This run uses the IHP SG13G2 PDK with a modified .lib file. The gates' delay, capacitance and power values were changed, so the results differ from those of the original IHP SG13G2. The other PDK files (.lef, .gds, wire RC) are unchanged.

File: src/rtl/instruction_fetch_queue_if.sv
// ---------------------------------------------------------------------------
// instruction_fetch_queue_if
//
// Bundles the NanoRisc fetch unit's bus signals so the core and the fetch
// queue can be wired with a single port.
//
//   load_en / load_addr / load_data     : memory write port (core -> fetch)
//   run                                 : fetch enable (core -> fetch)
//   redirect / redirect_addr            : branch redirect (core -> fetch)
//   instr_ready                         : decode accepts head (core -> fetch)
//   instr_valid / instr / instr_addr    : head of prefetch queue (fetch -> core)
//   queue_count                         : prefetch occupancy (fetch -> core)
//   fault                               : sticky out-of-range fetch flag
//
// master = core / decode side, slave = fetch queue.
// ---------------------------------------------------------------------------
interface instruction_fetch_queue_if #(
  parameter int WIDTH       = 8,
  parameter int ADDR_WIDTH  = 8,
  parameter int QUEUE_DEPTH = 4
);
  localparam int CNT_WIDTH = $clog2(QUEUE_DEPTH) + 1;

  logic                  load_en;
  logic [ADDR_WIDTH-1:0] load_addr;
  logic [WIDTH-1:0]      load_data;
  logic                  run;
  logic                  redirect;
  logic [ADDR_WIDTH-1:0] redirect_addr;
  logic                  instr_ready;
  logic                  instr_valid;
  logic [WIDTH-1:0]      instr;
  logic [ADDR_WIDTH-1:0] instr_addr;
  logic [CNT_WIDTH-1:0]  queue_count;
  logic                  fault;

  modport master (
    output load_en, load_addr, load_data, run, redirect, redirect_addr, instr_ready,
    input  instr_valid, instr, instr_addr, queue_count, fault
  );

  modport slave (
    input  load_en, load_addr, load_data, run, redirect, redirect_addr, instr_ready,
    output instr_valid, instr, instr_addr, queue_count, fault
  );
endinterface

File: src/rtl/instruction_fetch_queue.sv
// ---------------------------------------------------------------------------
// instruction_fetch_queue
//
// Instruction store plus autonomous fetch engine for NanoRisc. A DEPTH x WIDTH
// memory is written through the load port; while running, sequential words
// are fetched into a QUEUE_DEPTH-entry FIFO that the decode stage drains via
// a valid/ready handshake. A redirect flushes the FIFO and restarts fetch.
//
// Ports:
//   clock  : system clock, rising edge
//   reset  : asynchronous, active-high; clears control state (memory kept)
//   bus    : instruction_fetch_queue_if.slave (load, run, redirect,
//            handshake, head entry, occupancy, sticky fault)
//
// Parameters: DEPTH must be 1..2^ADDR_WIDTH, QUEUE_DEPTH a power of 2 >= 2.
// The interface instance must use the same WIDTH/ADDR_WIDTH/QUEUE_DEPTH.
// ---------------------------------------------------------------------------
module instruction_fetch_queue #(
  parameter int WIDTH       = 8,
  parameter int ADDR_WIDTH  = 8,
  parameter int DEPTH       = 256,
  parameter int QUEUE_DEPTH = 4
) (
  input logic                      clock,
  input logic                      reset,
  instruction_fetch_queue_if.slave bus
);

  localparam int PTR_W = $clog2(QUEUE_DEPTH);

  // One extra bit so DEPTH == 2^ADDR_WIDTH is representable and the
  // out-of-range test collapses to constant-false in that case.
  localparam logic [ADDR_WIDTH:0] DEPTH_EXT  = (ADDR_WIDTH+1)'(DEPTH);
  localparam logic [PTR_W:0]      FULL_COUNT = (PTR_W+1)'(QUEUE_DEPTH);

  typedef enum logic [1:0] {
    HALT  = 2'd0,
    FETCH = 2'd1,
    FAULT = 2'd2
  } state_t;

  state_t                state;
  state_t                state_next;
  logic [ADDR_WIDTH-1:0] fetch_pc;
  logic                  fault_q;

  logic [WIDTH-1:0]      mem    [DEPTH];
  logic [WIDTH-1:0]      q_data [QUEUE_DEPTH];
  logic [ADDR_WIDTH-1:0] q_addr [QUEUE_DEPTH];
  logic [PTR_W-1:0]      rd_ptr;
  logic [PTR_W-1:0]      wr_ptr;
  logic [PTR_W:0]        count;

  logic                  pc_oob;
  logic                  load_hit;
  logic                  queue_valid;
  logic                  pop;
  logic                  push;
  logic                  fault_hit;

  assign pc_oob      = {1'b0, fetch_pc} >= DEPTH_EXT;
  assign load_hit    = bus.load_en && ({1'b0, bus.load_addr} < DEPTH_EXT);
  assign queue_valid = (count != '0);
  assign pop         = queue_valid && bus.instr_ready;

  // Instruction memory: no reset so a program survives a core reset.
  always_ff @(posedge clock) begin
    if (load_hit) begin
      mem[bus.load_addr] <= bus.load_data;
    end
  end

  // FSM state register.
  always_ff @(posedge clock or posedge reset) begin
    if (reset) begin
      state <= HALT;
    end else begin
      state <= state_next;
    end
  end

  // FSM next state. Redirect overrides everything and is the only way out
  // of FAULT short of reset.
  always_comb begin
    state_next = state;
    if (bus.redirect) begin
      state_next = bus.run ? FETCH : HALT;
    end else begin
      case (state)
        HALT:    if (bus.run) state_next = FETCH;
        FETCH: begin
          if (pc_oob) begin
            state_next = FAULT;
          end else if (!bus.run) begin
            state_next = HALT;
          end
        end
        FAULT:   state_next = FAULT;
        default: state_next = HALT;
      endcase
    end
  end

  // FSM outputs. A full queue may still accept a push when the head is
  // popped on the same edge, which keeps throughput at one per cycle.
  // A load in the same cycle steals the slot so the write wins.
  always_comb begin
    push      = 1'b0;
    fault_hit = 1'b0;
    if (state == FETCH && !bus.redirect) begin
      if (pc_oob) begin
        fault_hit = 1'b1;
      end else if (!bus.load_en && (count < FULL_COUNT || pop)) begin
        push = 1'b1;
      end
    end
  end

  // Fetch pointer and sticky fault flag.
  always_ff @(posedge clock or posedge reset) begin
    if (reset) begin
      fetch_pc <= '0;
      fault_q  <= 1'b0;
    end else if (bus.redirect) begin
      fetch_pc <= bus.redirect_addr;
      fault_q  <= 1'b0;
    end else begin
      if (push) begin
        fetch_pc <= fetch_pc + 1'b1;
      end
      if (fault_hit) begin
        fault_q <= 1'b1;
      end
    end
  end

  // Queue bookkeeping. A redirect empties the queue even if the consumer
  // popped in that same cycle.
  always_ff @(posedge clock or posedge reset) begin
    if (reset) begin
      rd_ptr <= '0;
      wr_ptr <= '0;
      count  <= '0;
    end else if (bus.redirect) begin
      rd_ptr <= '0;
      wr_ptr <= '0;
      count  <= '0;
    end else begin
      if (push) begin
        wr_ptr <= wr_ptr + 1'b1;
      end
      if (pop) begin
        rd_ptr <= rd_ptr + 1'b1;
      end
      case ({push, pop})
        2'b10:   count <= count + 1'b1;
        2'b01:   count <= count - 1'b1;
        default: count <= count;
      endcase
    end
  end

  // Queue storage; contents are only observable through count, so no reset.
  always_ff @(posedge clock) begin
    if (push) begin
      q_data[wr_ptr] <= mem[fetch_pc];
      q_addr[wr_ptr] <= fetch_pc;
    end
  end

  assign bus.instr_valid = queue_valid;
  assign bus.instr       = queue_valid ? q_data[rd_ptr] : '0;
  assign bus.instr_addr  = queue_valid ? q_addr[rd_ptr] : '0;
  assign bus.queue_count = count;
  assign bus.fault       = fault_q;

endmodule

File: src/flat_wrapper.sv
// flat-port wrapper written by rule: the top's interface ports become plain ports
module instruction_fetch_queue_flat 
#(
  parameter int WIDTH       = 8,
  parameter int ADDR_WIDTH  = 8,
  parameter int DEPTH       = 256,
  parameter int QUEUE_DEPTH = 4
)
  (clock, reset, bus_load_en, bus_load_addr, bus_load_data, bus_run, bus_redirect, bus_redirect_addr, bus_instr_ready, bus_instr_valid, bus_instr, bus_instr_addr, bus_queue_count, bus_fault);
  instruction_fetch_queue_if #(.WIDTH(WIDTH), .ADDR_WIDTH(ADDR_WIDTH), .QUEUE_DEPTH(QUEUE_DEPTH)) bus_i ();
  input logic clock;
  input logic reset;
  input wire logic [$bits(bus_i.load_en)-1:0] bus_load_en;
  input wire logic [$bits(bus_i.load_addr)-1:0] bus_load_addr;
  input wire logic [$bits(bus_i.load_data)-1:0] bus_load_data;
  input wire logic [$bits(bus_i.run)-1:0] bus_run;
  input wire logic [$bits(bus_i.redirect)-1:0] bus_redirect;
  input wire logic [$bits(bus_i.redirect_addr)-1:0] bus_redirect_addr;
  input wire logic [$bits(bus_i.instr_ready)-1:0] bus_instr_ready;
  output wire logic [$bits(bus_i.instr_valid)-1:0] bus_instr_valid;
  output wire logic [$bits(bus_i.instr)-1:0] bus_instr;
  output wire logic [$bits(bus_i.instr_addr)-1:0] bus_instr_addr;
  output wire logic [$bits(bus_i.queue_count)-1:0] bus_queue_count;
  output wire logic [$bits(bus_i.fault)-1:0] bus_fault;
  assign bus_i.load_en = bus_load_en;
  assign bus_i.load_addr = bus_load_addr;
  assign bus_i.load_data = bus_load_data;
  assign bus_i.run = bus_run;
  assign bus_i.redirect = bus_redirect;
  assign bus_i.redirect_addr = bus_redirect_addr;
  assign bus_i.instr_ready = bus_instr_ready;
  assign bus_instr_valid = bus_i.instr_valid;
  assign bus_instr = bus_i.instr;
  assign bus_instr_addr = bus_i.instr_addr;
  assign bus_queue_count = bus_i.queue_count;
  assign bus_fault = bus_i.fault;
  instruction_fetch_queue #(.WIDTH(WIDTH), .ADDR_WIDTH(ADDR_WIDTH), .DEPTH(DEPTH), .QUEUE_DEPTH(QUEUE_DEPTH)) u_core (.clock(clock), .reset(reset), .bus(bus_i));
endmodule
File: config.mk
export PLATFORM = ihp-sg13g2
export DESIGN_NAME = instruction_fetch_queue_flat
export DESIGN_NICKNAME = d
export VERILOG_FILES = /design/src/rtl/instruction_fetch_queue_if.sv /design/src/rtl/instruction_fetch_queue.sv /design/src/flat_wrapper.sv
export SDC_FILE = /design/constraint.sdc
export NUM_CORES = 2
export LEC_CHECK = 0
export ABC_AREA = 1
export BUFFER_PORTS_ARGS = -buffer_cell sg13g2_buf_2
export CORE_MARGIN = 35
export CORE_UTILIZATION = 39
export CTS_BUF_LIST = sg13g2_buf_8
export DETAILED_ROUTE_END_ITERATION = 8
export LIB_FILES = /design/modified/sg13g2_stdcell_typ_1p20V_25C.lib
export PLACE_DENSITY = 0.54
export SYNTH_ARGS = -nofsm -noshare
export SYNTH_HDL_FRONTEND = slang
export SYNTH_SLANG_ARGS = --single-unit
export TNS_END_PERCENT = 20
File: constraint.sdc
create_clock -name clock -period 6.68 [get_ports clock]
set_clock_uncertainty 0.2 [all_clocks]
set_input_delay 1.67 -clock clock [delete_from_list [all_inputs] [get_ports clock]]
set_output_delay 1.67 -clock clock [all_outputs]
set_load 0.03 [all_outputs]
File: ihp-sg13g2_excerpts/config.mk
# Some lines of ihp-sg13g2/config.mk
# The design's config.mk overrides what is set with ?=.
export DONT_USE_CELLS += \
sg13g2_lgcp_1 \
sg13g2_sighold \
sg13g2_slgcp_1 \
sg13g2_dfrbp_2
export IO_PLACER_V ?= Metal2
export IO_PLACER_H ?= Metal3
export MIN_ROUTING_LAYER    ?= Metal2
export MAX_ROUTING_LAYER    ?= Metal5
File: ihp-sg13g2_excerpts/tech.lef
# Some lines of ihp-sg13g2/lef/sg13g2_tech.lef
LAYER Metal2
  TYPE ROUTING ;
  DIRECTION VERTICAL ;
  PITCH 0.48 ;
  WIDTH 0.20 ;
END Metal2
LAYER Metal3
  TYPE ROUTING ;
  DIRECTION HORIZONTAL ;
  PITCH 0.42 ;
  WIDTH 0.20 ;
END Metal3
LAYER Metal4
  TYPE ROUTING ;
  DIRECTION VERTICAL ;
  PITCH 0.48 ;
  WIDTH 0.20 ;
END Metal4
LAYER Metal5
  TYPE ROUTING ;
  DIRECTION HORIZONTAL ;
  PITCH 0.42 ;
  WIDTH 0.20 ;
END Metal5
# Some lines of ihp-sg13g2/lef/sg13g2_stdcell.lef
SITE CoreSite
  CLASS CORE ;
  SIZE 0.48 BY 3.78 ;
END CoreSite
File: ihp-sg13g2_excerpts/setRC.tcl
# Some lines of ihp-sg13g2/setRC.tcl
# kohm/um and pF/um, for estimates until the routed wires are extracted.
set_layer_rc -layer Metal2 -resistance 2.53519E-03 -capacitance 1.69121E-04
set_layer_rc -layer Metal3 -resistance 1.54329E-03 -capacitance 1.82832E-04
set_layer_rc -layer Metal4 -resistance 6.31424E-04 -capacitance 1.66454E-04
set_layer_rc -layer Metal5 -resistance 6.84051E-04 -capacitance 8.57431E-05
set_wire_rc -signal -resistance 2.07259E-03 -capacitance 1.73072E-04
set_wire_rc -clock -resistance 2.48603E-03 -capacitance 1.44812E-04
File: ihp-sg13g2_excerpts/modified/cells.lib
/* modified .lib: these are not the original PDK's values */
/* Excerpt of the modified library that the flow read. Cells: for some kinds of gate, the type with
   the most total area after synthesis. Some cells of the worst setup path after layout are
   included. Delay tables are given for some arcs of that path, cut to the rows and columns near its
   slews and loads. Where several tables fit an arc's edges, the slowest sets its delay; tables that
   set no delay on this path are left out. Further tables are examples, with their first few index
   points only. Other cells, attributes and tables are omitted. */
/* /design/modified/sg13g2_stdcell_typ_1p20V_25C.lib (modified) */
library (sg13g2_stdcell_typ_1p20V_25C) {
  delay_model : table_lookup;
  capacitive_load_unit (1,pf);
  leakage_power_unit : "1pW";
  time_unit : "1ns";
  voltage_unit : "1V";
  input_threshold_pct_fall : 50;
  input_threshold_pct_rise : 50;
  nom_voltage : 1.2;
  output_threshold_pct_fall : 50;
  output_threshold_pct_rise : 50;
  slew_lower_threshold_pct_fall : 20;
  slew_lower_threshold_pct_rise : 20;
  slew_upper_threshold_pct_fall : 80;
  slew_upper_threshold_pct_rise : 80;
  power_lut_template (POWER_7x7ds1) {
    variable_1 : input_transition_time;
    variable_2 : total_output_net_capacitance;
  }
  lu_table_template (TIMING_DELAY_7x7ds1) {
    variable_1 : input_net_transition;
    variable_2 : total_output_net_capacitance;
  }
  power_lut_template (passive_POWER_7x1ds1) {
    variable_1 : input_transition_time;
  }
  cell (sg13g2_a21oi_1) {
    area : 9.072;
    cell_leakage_power : 206.059;
    pin (Y) {
      direction : "output";
      function : "!((A1*A2)+B1)";
      max_capacitance : 0.3;
      timing () {
        related_pin : "A2";
        timing_sense : negative_unate;
        timing_type : combinational;
        cell_fall (TIMING_DELAY_7x7ds1) {
          index_1 ("0.174, 0.3294");
          index_2 ("0.001, 0.0234, 0.039");
          values ( \
            "0.0786521, 0.178814, 0.236553", \
            "0.101296, 0.224681, 0.289128" \
          );
        }
      }
      internal_power () {
        related_pin : "B1";
        rise_power (POWER_7x7ds1) {
          index_1 ("0.0186, 0.0966, 0.174");
          index_2 ("0.001, 0.0234, 0.039");
          values ( \
            "0.00335127, 0.00401991, 0.00395823", \
            "0.00326244, 0.00364802, 0.00371979", \
            "0.00349256, 0.00353362, 0.00362254" \
          );
        }
      }
    }
    pin (A1) {
      direction : "input";
      capacitance : 0.00310434;
      rise_capacitance : 0.0030755;
      fall_capacitance : 0.00313318;
    }
    pin (A2) {
      direction : "input";
      capacitance : 0.00314097;
      rise_capacitance : 0.00318869;
      fall_capacitance : 0.00309325;
    }
    pin (B1) {
      direction : "input";
      capacitance : 0.00296464;
      rise_capacitance : 0.00303726;
      fall_capacitance : 0.00289202;
    }
  }
  cell (sg13g2_a22oi_1) {
    area : 10.8486;
    pin (Y) {
      direction : "output";
      function : "!((A1*A2)+(B1*B2))";
      max_capacitance : 0.3;
      timing () {
        related_pin : "B1";
        timing_sense : negative_unate;
        timing_type : combinational;
        when : "(A1 * !A2)";
        cell_rise (TIMING_DELAY_7x7ds1) {
          index_1 ("0.0186, 0.0966, 0.174");
          index_2 ("0.001, 0.0234, 0.039");
          values ( \
            "0.0490305, 0.162785, 0.240358", \
            "0.0753305, 0.193695, 0.271508", \
            "0.0932696, 0.223285, 0.301726" \
          );
        }
      }
    }
    pin (A1) {
      direction : "input";
      capacitance : 0.00319672;
      rise_capacitance : 0.00317299;
      fall_capacitance : 0.00322045;
    }
    pin (A2) {
      direction : "input";
      capacitance : 0.00318856;
      rise_capacitance : 0.00324147;
      fall_capacitance : 0.00313566;
    }
    pin (B1) {
      direction : "input";
      capacitance : 0.00312901;
      rise_capacitance : 0.0032703;
      fall_capacitance : 0.00298772;
    }
    pin (B2) {
      direction : "input";
      capacitance : 0.00310585;
      rise_capacitance : 0.00317115;
      fall_capacitance : 0.00304056;
    }
  }
  cell (sg13g2_and3_1) {
    area : 12.7008;
    cell_leakage_power : 192.127;
    pin (X) {
      direction : "output";
      function : "(A*B*C)";
      max_capacitance : 0.3;
      timing () {
        related_pin : "A";
        timing_sense : positive_unate;
        timing_type : combinational;
        cell_rise (TIMING_DELAY_7x7ds1) {
          index_1 ("0.0186, 0.0966");
          index_2 ("0.001, 0.0234");
          values ( \
            "0.134851, 0.248262", \
            "0.18255, 0.296727" \
          );
        }
      }
    }
    pin (A) {
      direction : "input";
      capacitance : 0.00266251;
      rise_capacitance : 0.00265503;
      fall_capacitance : 0.00266997;
    }
    pin (B) {
      direction : "input";
      capacitance : 0.00264013;
      rise_capacitance : 0.00268436;
      fall_capacitance : 0.0025959;
    }
    pin (C) {
      direction : "input";
      capacitance : 0.0026486;
      rise_capacitance : 0.00270544;
      fall_capacitance : 0.00259177;
    }
  }
  cell (sg13g2_buf_1) {
    area : 7.2576;
    pin (X) {
      direction : "output";
      function : "A";
      max_capacitance : 0.3;
      timing () {
        related_pin : "A";
        timing_sense : positive_unate;
        timing_type : combinational;
        cell_rise (TIMING_DELAY_7x7ds1) {
          index_1 ("0.174, 0.3294, 0.6408, 1.263, 2.5074");
          index_2 ("0.039, 0.0648, 0.108, 0.18");
          values ( \
            "0.276502, 0.3693, 0.524323, 0.78291", \
            "0.31758, 0.409958, 0.564799, 0.823136", \
            "0.376831, 0.469092, 0.623358, 0.881529", \
            "0.462082, 0.553606, 0.708081, 0.964911", \
            "0.584989, 0.677669, 0.832592, 1.09102" \
          );
        }
      }
    }
    pin (A) {
      direction : "input";
      capacitance : 0.00212759;
      rise_capacitance : 0.00215517;
      fall_capacitance : 0.00210001;
    }
  }
  cell (sg13g2_buf_8) {
    area : 23.5872;
    cell_leakage_power : 962.839;
    pin (X) {
      direction : "output";
      function : "A";
      max_capacitance : 2.4;
    }
    pin (A) {
      direction : "input";
      capacitance : 0.00805183;
      rise_capacitance : 0.00818632;
      fall_capacitance : 0.00791736;
    }
  }
  cell (sg13g2_dfrbpq_1) {
    area : 48.9888;
    cell_leakage_power : 750.459;
    pin (Q) {
      direction : "output";
      function : "IQ";
      max_capacitance : 0.3;
      timing () {
        related_pin : "CLK";
        timing_sense : non_unate;
        timing_type : rising_edge;
        cell_rise (TIMING_DELAY_7x7ds1) {
          index_1 ("0.0186, 0.0966, 0.174");
          index_2 ("0.039, 0.0648, 0.108");
          values ( \
            "0.392011, 0.498378, 0.6753", \
            "0.448638, 0.554476, 0.731515", \
            "0.486433, 0.592255, 0.769239" \
          );
        }
      }
    }
    pin (CLK) {
      direction : "input";
      capacitance : 0.0025758;
      rise_capacitance : 0.0027615;
      fall_capacitance : 0.00235916;
      internal_power () {
        rise_power (passive_POWER_7x1ds1) {
          index_1 ("0.0186, 0.0966, 0.174");
          values ( \
            "0.0111573, 0.0107671, 0.0107938" \
          );
        }
      }
    }
    pin (D) {
      direction : "input";
      capacitance : 0.00132025;
      rise_capacitance : 0.00131086;
      fall_capacitance : 0.00132964;
    }
    pin (RESET_B) {
      direction : "input";
      capacitance : 0.00473059;
      rise_capacitance : 0.00473983;
      fall_capacitance : 0.00472289;
    }
    ff (IQ,IQN) {
      clear : "RESET_B'";
      clocked_on : "CLK";
      next_state : "D";
    }
  }
  cell (sg13g2_inv_1) {
    area : 5.4432;
    cell_leakage_power : 120.336;
    pin (Y) {
      direction : "output";
      function : "!(A)";
      max_capacitance : 0.3;
      timing () {
        related_pin : "A";
        timing_sense : negative_unate;
        timing_type : combinational;
        cell_rise (TIMING_DELAY_7x7ds1) {
          index_1 ("0.0186, 0.0966");
          index_2 ("0.001, 0.0234, 0.039");
          values ( \
            "0.0308471, 0.127345, 0.192206", \
            "0.0597501, 0.191068, 0.258513" \
          );
        }
      }
    }
    pin (A) {
      direction : "input";
      capacitance : 0.00375636;
      rise_capacitance : 0.00382415;
      fall_capacitance : 0.00368858;
    }
  }
  cell (sg13g2_mux2_1) {
    area : 18.144;
    cell_leakage_power : 472.971;
    pin (X) {
      direction : "output";
      function : "(!S*A0)+(S*A1)";
      max_capacitance : 0.3;
      timing () {
        related_pin : "A0";
        timing_sense : positive_unate;
        timing_type : combinational;
        cell_rise (TIMING_DELAY_7x7ds1) {
          index_1 ("0.0186, 0.0966, 0.174");
          index_2 ("0.001, 0.0234");
          values ( \
            "0.068431, 0.1296", \
            "0.0991918, 0.160649", \
            "0.120124, 0.182355" \
          );
        }
      }
    }
    pin (A0) {
      direction : "input";
      capacitance : 0.00278055;
      rise_capacitance : 0.00282301;
      fall_capacitance : 0.00273808;
    }
    pin (A1) {
      direction : "input";
      capacitance : 0.00288461;
      rise_capacitance : 0.0029269;
      fall_capacitance : 0.00284232;
    }
    pin (S) {
      direction : "input";
      capacitance : 0.00505031;
      rise_capacitance : 0.00509659;
      fall_capacitance : 0.00500403;
    }
  }
  cell (sg13g2_nand2_1) {
    area : 7.2576;
    pin (Y) {
      direction : "output";
      function : "!(A*B)";
      max_capacitance : 0.3;
      timing () {
        related_pin : "A";
        timing_sense : negative_unate;
        timing_type : combinational;
        cell_fall (TIMING_DELAY_7x7ds1) {
          index_1 ("0.0966, 0.174");
          index_2 ("0.001, 0.0234, 0.039");
          values ( \
            "0.0709278, 0.221903, 0.308437", \
            "0.0881354, 0.269605, 0.362055" \
          );
        }
      }
    }
    pin (A) {
      direction : "input";
      capacitance : 0.00331882;
      rise_capacitance : 0.00336679;
      fall_capacitance : 0.00327085;
    }
    pin (B) {
      direction : "input";
      capacitance : 0.00342484;
      rise_capacitance : 0.00356043;
      fall_capacitance : 0.00328923;
    }
  }
  cell (sg13g2_nand2b_1) {
    area : 9.072;
    cell_leakage_power : 173.634;
    pin (Y) {
      direction : "output";
      function : "!(!A_N*B)";
      max_capacitance : 0.3;
    }
    pin (A_N) {
      direction : "input";
      capacitance : 0.00257851;
      rise_capacitance : 0.00261291;
      fall_capacitance : 0.0025441;
    }
    pin (B) {
      direction : "input";
      capacitance : 0.00347918;
      rise_capacitance : 0.00361527;
      fall_capacitance : 0.0033431;
    }
  }
  cell (sg13g2_nand3_1) {
    area : 9.072;
    pin (Y) {
      direction : "output";
      function : "!(A*B*C)";
      max_capacitance : 0.3;
      timing () {
        related_pin : "A";
        timing_sense : negative_unate;
        timing_type : combinational;
        cell_fall (TIMING_DELAY_7x7ds1) {
          index_1 ("0.0186, 0.0966, 0.174");
          index_2 ("0.001, 0.0234");
          values ( \
            "0.0588657, 0.241526", \
            "0.0930236, 0.290889", \
            "0.114748, 0.338121" \
          );
        }
      }
      timing () {
        related_pin : "B";
        timing_sense : negative_unate;
        timing_type : combinational;
        cell_rise (TIMING_DELAY_7x7ds1) {
          index_1 ("0.0186, 0.0966, 0.174");
          index_2 ("0.001, 0.0234, 0.039");
          values ( \
            "0.0395798, 0.124748, 0.182805", \
            "0.076443, 0.182807, 0.242433", \
            "0.0966546, 0.229683, 0.295557" \
          );
        }
      }
    }
    pin (A) {
      direction : "input";
      capacitance : 0.00331174;
      rise_capacitance : 0.0033531;
      fall_capacitance : 0.00327037;
    }
    pin (B) {
      direction : "input";
      capacitance : 0.00346091;
      rise_capacitance : 0.00358215;
      fall_capacitance : 0.00333968;
    }
    pin (C) {
      direction : "input";
      capacitance : 0.00342605;
      rise_capacitance : 0.00356529;
      fall_capacitance : 0.0032868;
    }
  }
  cell (sg13g2_nor2_1) {
    area : 7.2576;
    cell_leakage_power : 188.236;
    pin (Y) {
      direction : "output";
      function : "!(A+B)";
      max_capacitance : 0.3;
      timing () {
        related_pin : "A";
        timing_sense : negative_unate;
        timing_type : combinational;
        cell_rise (TIMING_DELAY_7x7ds1) {
          index_1 ("0.0186, 0.0966, 0.174");
          index_2 ("0.001, 0.0234, 0.039");
          values ( \
            "0.0583076, 0.240355, 0.365147", \
            "0.0911987, 0.283616, 0.408828", \
            "0.109071, 0.321362, 0.448172" \
          );
        }
      }
      internal_power () {
        related_pin : "B";
        rise_power (POWER_7x7ds1) {
          index_1 ("0.0186, 0.0966");
          index_2 ("0.001, 0.0234");
          values ( \
            "0.0033279, 0.00395035", \
            "0.00320362, 0.00357298" \
          );
        }
      }
    }
    pin (A) {
      direction : "input";
      capacitance : 0.00282783;
      rise_capacitance : 0.00280133;
      fall_capacitance : 0.00285434;
    }
    pin (B) {
      direction : "input";
      capacitance : 0.00271473;
      rise_capacitance : 0.00278328;
      fall_capacitance : 0.00264617;
    }
  }
  cell (sg13g2_o21ai_1) {
    area : 9.072;
    cell_leakage_power : 246.948;
    pin (Y) {
      direction : "output";
      function : "!((A1+A2)*B1)";
      max_capacitance : 0.3;
      timing () {
        related_pin : "A1";
        timing_sense : negative_unate;
        timing_type : combinational;
        cell_rise (TIMING_DELAY_7x7ds1) {
          index_1 ("0.0186, 0.0966, 0.174");
          index_2 ("0.001, 0.0234, 0.039");
          values ( \
            "0.0802098, 0.268352, 0.397181", \
            "0.114418, 0.307238, 0.436406", \
            "0.136661, 0.340518, 0.470159" \
          );
        }
      }
    }
    pin (A1) {
      direction : "input";
      capacitance : 0.00337155;
      rise_capacitance : 0.00346418;
      fall_capacitance : 0.00327892;
    }
    pin (A2) {
      direction : "input";
      capacitance : 0.0033406;
      rise_capacitance : 0.00352754;
      fall_capacitance : 0.00315366;
    }
    pin (B1) {
      direction : "input";
      capacitance : 0.00320963;
      rise_capacitance : 0.00329962;
      fall_capacitance : 0.00311964;
    }
  }
  cell (sg13g2_or2_1) {
    area : 9.072;
    cell_leakage_power : 199.917;
    pin (X) {
      direction : "output";
      function : "(A+B)";
      max_capacitance : 0.3;
      timing () {
        related_pin : "A";
        timing_sense : positive_unate;
        timing_type : combinational;
        cell_rise (TIMING_DELAY_7x7ds1) {
          index_1 ("0.0186, 0.0966, 0.174");
          index_2 ("0.001, 0.0234");
          values ( \
            "0.05073, 0.110107", \
            "0.0841774, 0.144025", \
            "0.105747, 0.166378" \
          );
        }
      }
    }
    pin (A) {
      direction : "input";
      capacitance : 0.00320937;
      rise_capacitance : 0.00319709;
      fall_capacitance : 0.00322165;
    }
    pin (B) {
      direction : "input";
      capacitance : 0.00298626;
      rise_capacitance : 0.00305365;
      fall_capacitance : 0.00291885;
    }
  }
  cell (sg13g2_tiehi) {
    area : 7.2576;
    cell_leakage_power : 72.002;
    pin (L_HI) {
      direction : "output";
      function : "1";
    }
  }
  cell (sg13g2_xnor2_1) {
    area : 14.5152;
    cell_leakage_power : 434.33;
    pin (Y) {
      direction : "output";
      function : "!(A^B)";
      max_capacitance : 0.3;
      timing () {
        related_pin : "A";
        timing_sense : non_unate;
        timing_type : combinational;
        cell_rise (TIMING_DELAY_7x7ds1) {
          index_1 ("0.0186, 0.0966");
          index_2 ("0.001, 0.0234");
          values ( \
            "0.070171, 0.240475", \
            "0.1057, 0.281972" \
          );
        }
      }
    }
    pin (A) {
      direction : "input";
      capacitance : 0.00775807;
      rise_capacitance : 0.00780387;
      fall_capacitance : 0.00771227;
    }
    pin (B) {
      direction : "input";
      capacitance : 0.00702187;
      rise_capacitance : 0.00705126;
      fall_capacitance : 0.00699247;
    }
  }
}
Results with the modified .lib:
**Cells and area after synthesis, for the excerpt's cell types**

Instances and area:

| library cell | number | total area (µm²) |
|---|---|---|
| dfrbpq_1 | 2,129 | 104,297.2 |
| a21oi_1 | 2,939 | 26,662.6 |
| nor2_1 | 2,401 | 17,425.5 |
| buf_8 | 428 | 10,095.3 |
| nand2b_1 | 742 | 6,731.4 |
| nand3_1 | 586 | 5,316.2 |
| nand2_1 | 416 | 3,019.2 |
| a22oi_1 | 236 | 2,560.3 |
| buf_1 | 259 | 1,879.7 |
| o21ai_1 | 187 | 1,696.5 |
| inv_1 | 273 | 1,486.0 |
| mux2_1 | 62 | 1,124.9 |
| or2_1 | 7 | 63.5 |
| xnor2_1 | 1 | 14.5 |
| and3_1 | 1 | 12.7 |
| tiehi | 1 | 7.3 |
| types not in the excerpt (20) | 842 | 12,443.2 |
| all cells | 11,510 | 194,835.9 |

**Worst setup path after layout, arc by arc**

Extracted parasitics: loads include the wires, and delays are computed at the effective capacitance, not at the whole load.

- Kind: reg2reg
- Launch clock arrival: 0.7282 ns

Arcs:

| library cell | pins | edge in and out | wire delay to the input (ns) | input transition (ns) | load (pF) | arc delay (ns) |
|---|---|---|---|---|---|---|
| dfrbpq_1 | CLK -> Q | rise -> rise | 0.0000 | 0.0458 | 0.0454 | 0.4376 |
| buf_1 | A -> X | rise -> rise | 0.0010 | 0.2795 | 0.1258 | 0.6103 |
| buf_1 | A -> X | rise -> rise | 0.0097 | 0.6622 | 0.0627 | 0.4631 |
| buf_1 | A -> X | rise -> rise | 0.0022 | 0.3364 | 0.0438 | 0.3352 |
| buf_1 | A -> X | rise -> rise | 0.0013 | 0.2380 | 0.0506 | 0.3338 |
| buf_1 | A -> X | rise -> rise | 0.0022 | 0.2723 | 0.0403 | 0.3067 |
| buf_1 | A -> X | rise -> rise | 0.0006 | 0.2192 | 0.0398 | 0.2911 |
| nand2b_1 | B -> Y | rise -> fall | 0.0005 | 0.2166 | 0.0047 | 0.1373 |
| nand3_1 | B -> Y | fall -> rise | 0.0000 | 0.0834 | 0.0101 | 0.1121 |
| nand3_1 | A -> Y | rise -> fall | 0.0003 | 0.1041 | 0.0039 | 0.1212 |
| a22oi_1 | B1 -> Y | fall -> rise | 0.0000 | 0.1028 | 0.0113 | 0.1317 |
| nand2_1 | A -> Y | rise -> fall | 0.0002 | 0.1169 | 0.0245 | 0.2401 |
| nand2_1 | B -> Y | fall -> rise | 0.0009 | 0.2266 | 0.0212 | 0.2342 |
| a21oi_1 | A2 -> Y | rise -> fall | 0.0006 | 0.1892 | 0.0237 | 0.1841 |
| a22oi_1 | A2 -> Y | fall -> rise | 0.0011 | 0.1601 | 0.0844 | 0.5122 |
| a21oi_2 | A1 -> Y | rise -> fall | 0.0088 | 0.6195 | 0.0023 | 0.1207 |

- Arrival time: 5.3290 ns
- Required time: 7.0025 ns
- Setup slack: 1.6734 ns

Results with the modified .lib:
==> reports/qor.txt <==
Finish-stage setup viols = 0
First-pass GRT wire length = 693.2 mm
Post-DP HPWL = 369.6 mm
Multi-input gate area = 67850 µm²
WP data arrival = 5330 ps
Worst-Margin Slew = 1128 ps
Worst Path Required = 7000 ps
Top-area cell type share of the netlist area = 0.5353
Ports = 51
Post-Syn Area = 194800 µm²
Final Cycle Share = 0.7495
WL Metal2 = 241.1 mm
Synth area leaders = dfrbpq_1, a21oi_1, nor2_1, buf_8, nand2b_1
Fin nets = 14390
Post-synthesis xor/xnor area fraction = 0.0001490
R2R Path End = u_core.q_data[2][7]
Max Fanout on Critical Path = 8
Clock transition at path regs = 50 ps
ANT nets after route = 0
RSZ-0062 raised after global routing = no
Fillers = 30750
Register area share after synthesis = 0.5353
Failing checks = fanout limit
Unique masters post-synth = 36
Starting Density = 0.3922
Yosys top cell by area = dfrbpq_1
Die area = 603500 µm²
Post-CTS Setup Inserts = 0
Min-delay src = u_core.state[1]
Row count = 186
Share of layout cells above drive strength 1 = 0.03979
Vias in the first global route = 86910
PortBufs = 49
Max transition margin = 0.5502
Global route overflow = 0
Max_cap viols = 0
Total core area = 496800 µm²
Worst r2r path cells = 15
Synth warn = 1
Initial antenna violation count = 12
Final Max Slew Viols = 0
Sink Count = 2129
Simple-gate share of the synthesized area = 0.1712
DR WL Metal3 = 221.7 mm
Synth Register Bits = 2129
FF-to-FF setup slack = 1670 ps
F_max = 199.7 MHz
Routed vias = 86860
Post-synthesis mux area share = 0.005774
Total GRT Usage = 0.09940
Post-cts sizing count = 0
Detailed Route WL = 480.3 mm
DRC Markers = 0
Pwr per Cell Area = 149.5 nW/µm²
Die X = 776.8 µm
Cts-stage hold buffer count = 0
Area grow syn2layout = 8.063%
CP Capture Point = u_core.q_data[2][7]
Die Ht = 776.8 µm
Largest net degree at the start of global routing = 17
LEAKAGE = 23960 nW
Status = complete, but fails checks
Compound-Gate Fraction of Synth Area = 0.1711
CP startpoint kind = register
Cells after Synth = 11510
Post-layout minimum cycle time = 5007 ps
Routability cong. = 0.4776
Crit. End Element = register
CTS tree = done
Hold Fails Final Rpt = 0
HP Class = reg2reg
Fin util = 0.4239
Root Buffer Master = buf_8
Routed WL per cell = 33.35 µm
TNS Setup = 0 ps
Clock tree buffer depth = 4
First-pass DRT Iterations = 5
Vias per inst = 6.031
H-Tree Depth = 6
Max-fanout violation count = 2
Tapcells = 0
Worst-case vdd ir drop = 5515 µV
DR iter-0 viols = 4731
Number of buffers created by CTS = 348
Critical path class = reg2reg
Metal4 WL post-DR = 16.79 mm
WHS Path Cells = 1
Setup crit start = u_core.fetch_pc[0]
R2R Path Start = u_core.fetch_pc[0]
Syn_area_per_cell = 16.93 µm²
Clock Latency Late Sink = 740 ps
Reg area = 104300 µm²
Largest family of logic cells by synthesized area = simple AND/OR/NAND/NOR gates
[per-stage QoR]
step / hold WS (ps) / instances / area (µm²) / power, W / setup slack [ps]
2_1_floorplan: 149.1 / 13620 / 210200 / 0.02251 / 3490
3_3_place_gp: 166.4 / 14010 / 201500 / 0.02350 / 1148
3_5_place_dp: 180.4 / 14010 / 201500 / 0.02356 / 1131
4_1_cts: 198.0 / 14400 / 210500 / 0.03147 / 1489
5_1_grt: 222.4 / 14400 / 210500 / 0.03247 / 1157
6_report: 196.0 / 14400 / 210600 / 0.03147 / 1673
[report_power, final]
group | internal [W] | total, W | switching [W]
clock | 0.00475 | 0.00810 | 0.00334
combinational | 0.00146 | 0.00397 | 0.00251
sequential | 0.0190 | 0.0194 | 0.000411
[layout make-up]
cell class	instances	area share
Sequential cell	2129	0.4953
Clock inverter	3	0.00007755
Tie cell	2113	0.07283
Clock buffer	382	0.04279
Inverter	288	0.007773
Multi-Input combinational cell	7830	0.3223
Antenna cell	3	0.00007755
Timing Repair Buffer	1654	0.05884
[metal layers]
metal | part of all wire | track usage | up-vias
Metal5 | 0.0014 | 0.0001443 | -
Metal4 | 0.035 | 0.002016 | 40
Metal3 | 0.46 | 0.1690 | 2057
Metal2 | 0.50 | 0.2317 | 40970
Metal1 | - | - | 43790
[how the worst min path moves through the flow]
| stage | to | slack, ps |
|---|---|---|
| floorplan | u_core.state[0] | 150 |
| global placement | u_core.state[0] | 170 |
| detailed placement | u_core.state[0] | 180 |
| CTS | u_core.state[0] | 200 |
| global route | u_core.state[0] | 220 |
| finish | u_core.state[0] | 200 |
[registers in the layout, indices dropped and copies added, names as in the netlist]
| name | count |
|---|---|
| u_core.q_addr | 32 |
| u_core.wr_ptr | 2 |
| u_core.rd_ptr | 2 |
| u_core.q_data | 32 |
| u_core.fetch_pc | 8 |
| u_core.mem | 2048 |
| u_core.bus.queue_count | 3 |
| u_core.state | 2 |
[kinds of logic (layout without fill, tap and decap cells)]
logic type,count (synthesis),count (layout)
buffers and inverters,1549,2327
xor gates and xnor gates,2,2
AOI/OAI and AO/OA,3533,3533
muxes,62,62
other,2,2116
and+or+nand+nor,4233,4233
DFF,2129,2129
[critical path, cell delays in order (launching register included)]
cell	delay, ps
dfrbpq_1	440
buf_1	610
buf_1	460
buf_1	340
buf_1	330
buf_1	310
buf_1	290
nand2b_1	140
nand3_1	110
nand3_1	120
a22oi_1	130
nand2_1	240
nand2_1	230
a21oi_1	180
a22oi_1	510
a21oi_2	120
[Yosys cell counts (all sizes together)]
cell type	count
xor2	1
and3	1
tielo	1
o21ai	187
tiehi	1
nand2b	742
a221oi	103
nand2	426
a21oi	2966
mux2	62
nor2b	37
inv	288
buf	1261
a21o	41
nor2	2409
nor4	1
nand4	2
nor3	20
dfrbpq	2129
nand3	586
or2	7
and2	1
xnor2	1
a22oi	236
or3	1
[cell usage in the layout (no fill, tap or decap), types with 2 or more instances in the layout]
cell / instances
antennanp: 3
nand2b_1: 742
tiehi: 2112
buf_8: 387
nand2_1: 416
a21o_1: 41
nor2b_1: 37
nand4_1: 2
nor3_2: 4
a22oi_1: 236
a21oi_2: 27
nand3_1: 586
inv_4: 4
buf_4: 15
nor3_1: 16
mux2_1: 62
or2_1: 7
o21ai_1: 187
buf_2: 107
inv_2: 10
a221oi_1: 103
inv_1: 276
a21oi_1: 2939
buf_1: 1527
nor2_1: 2401
nor2_2: 8
nand2_2: 10
dfrbpq_1: 2129
(Power assumes the default switching activity.)
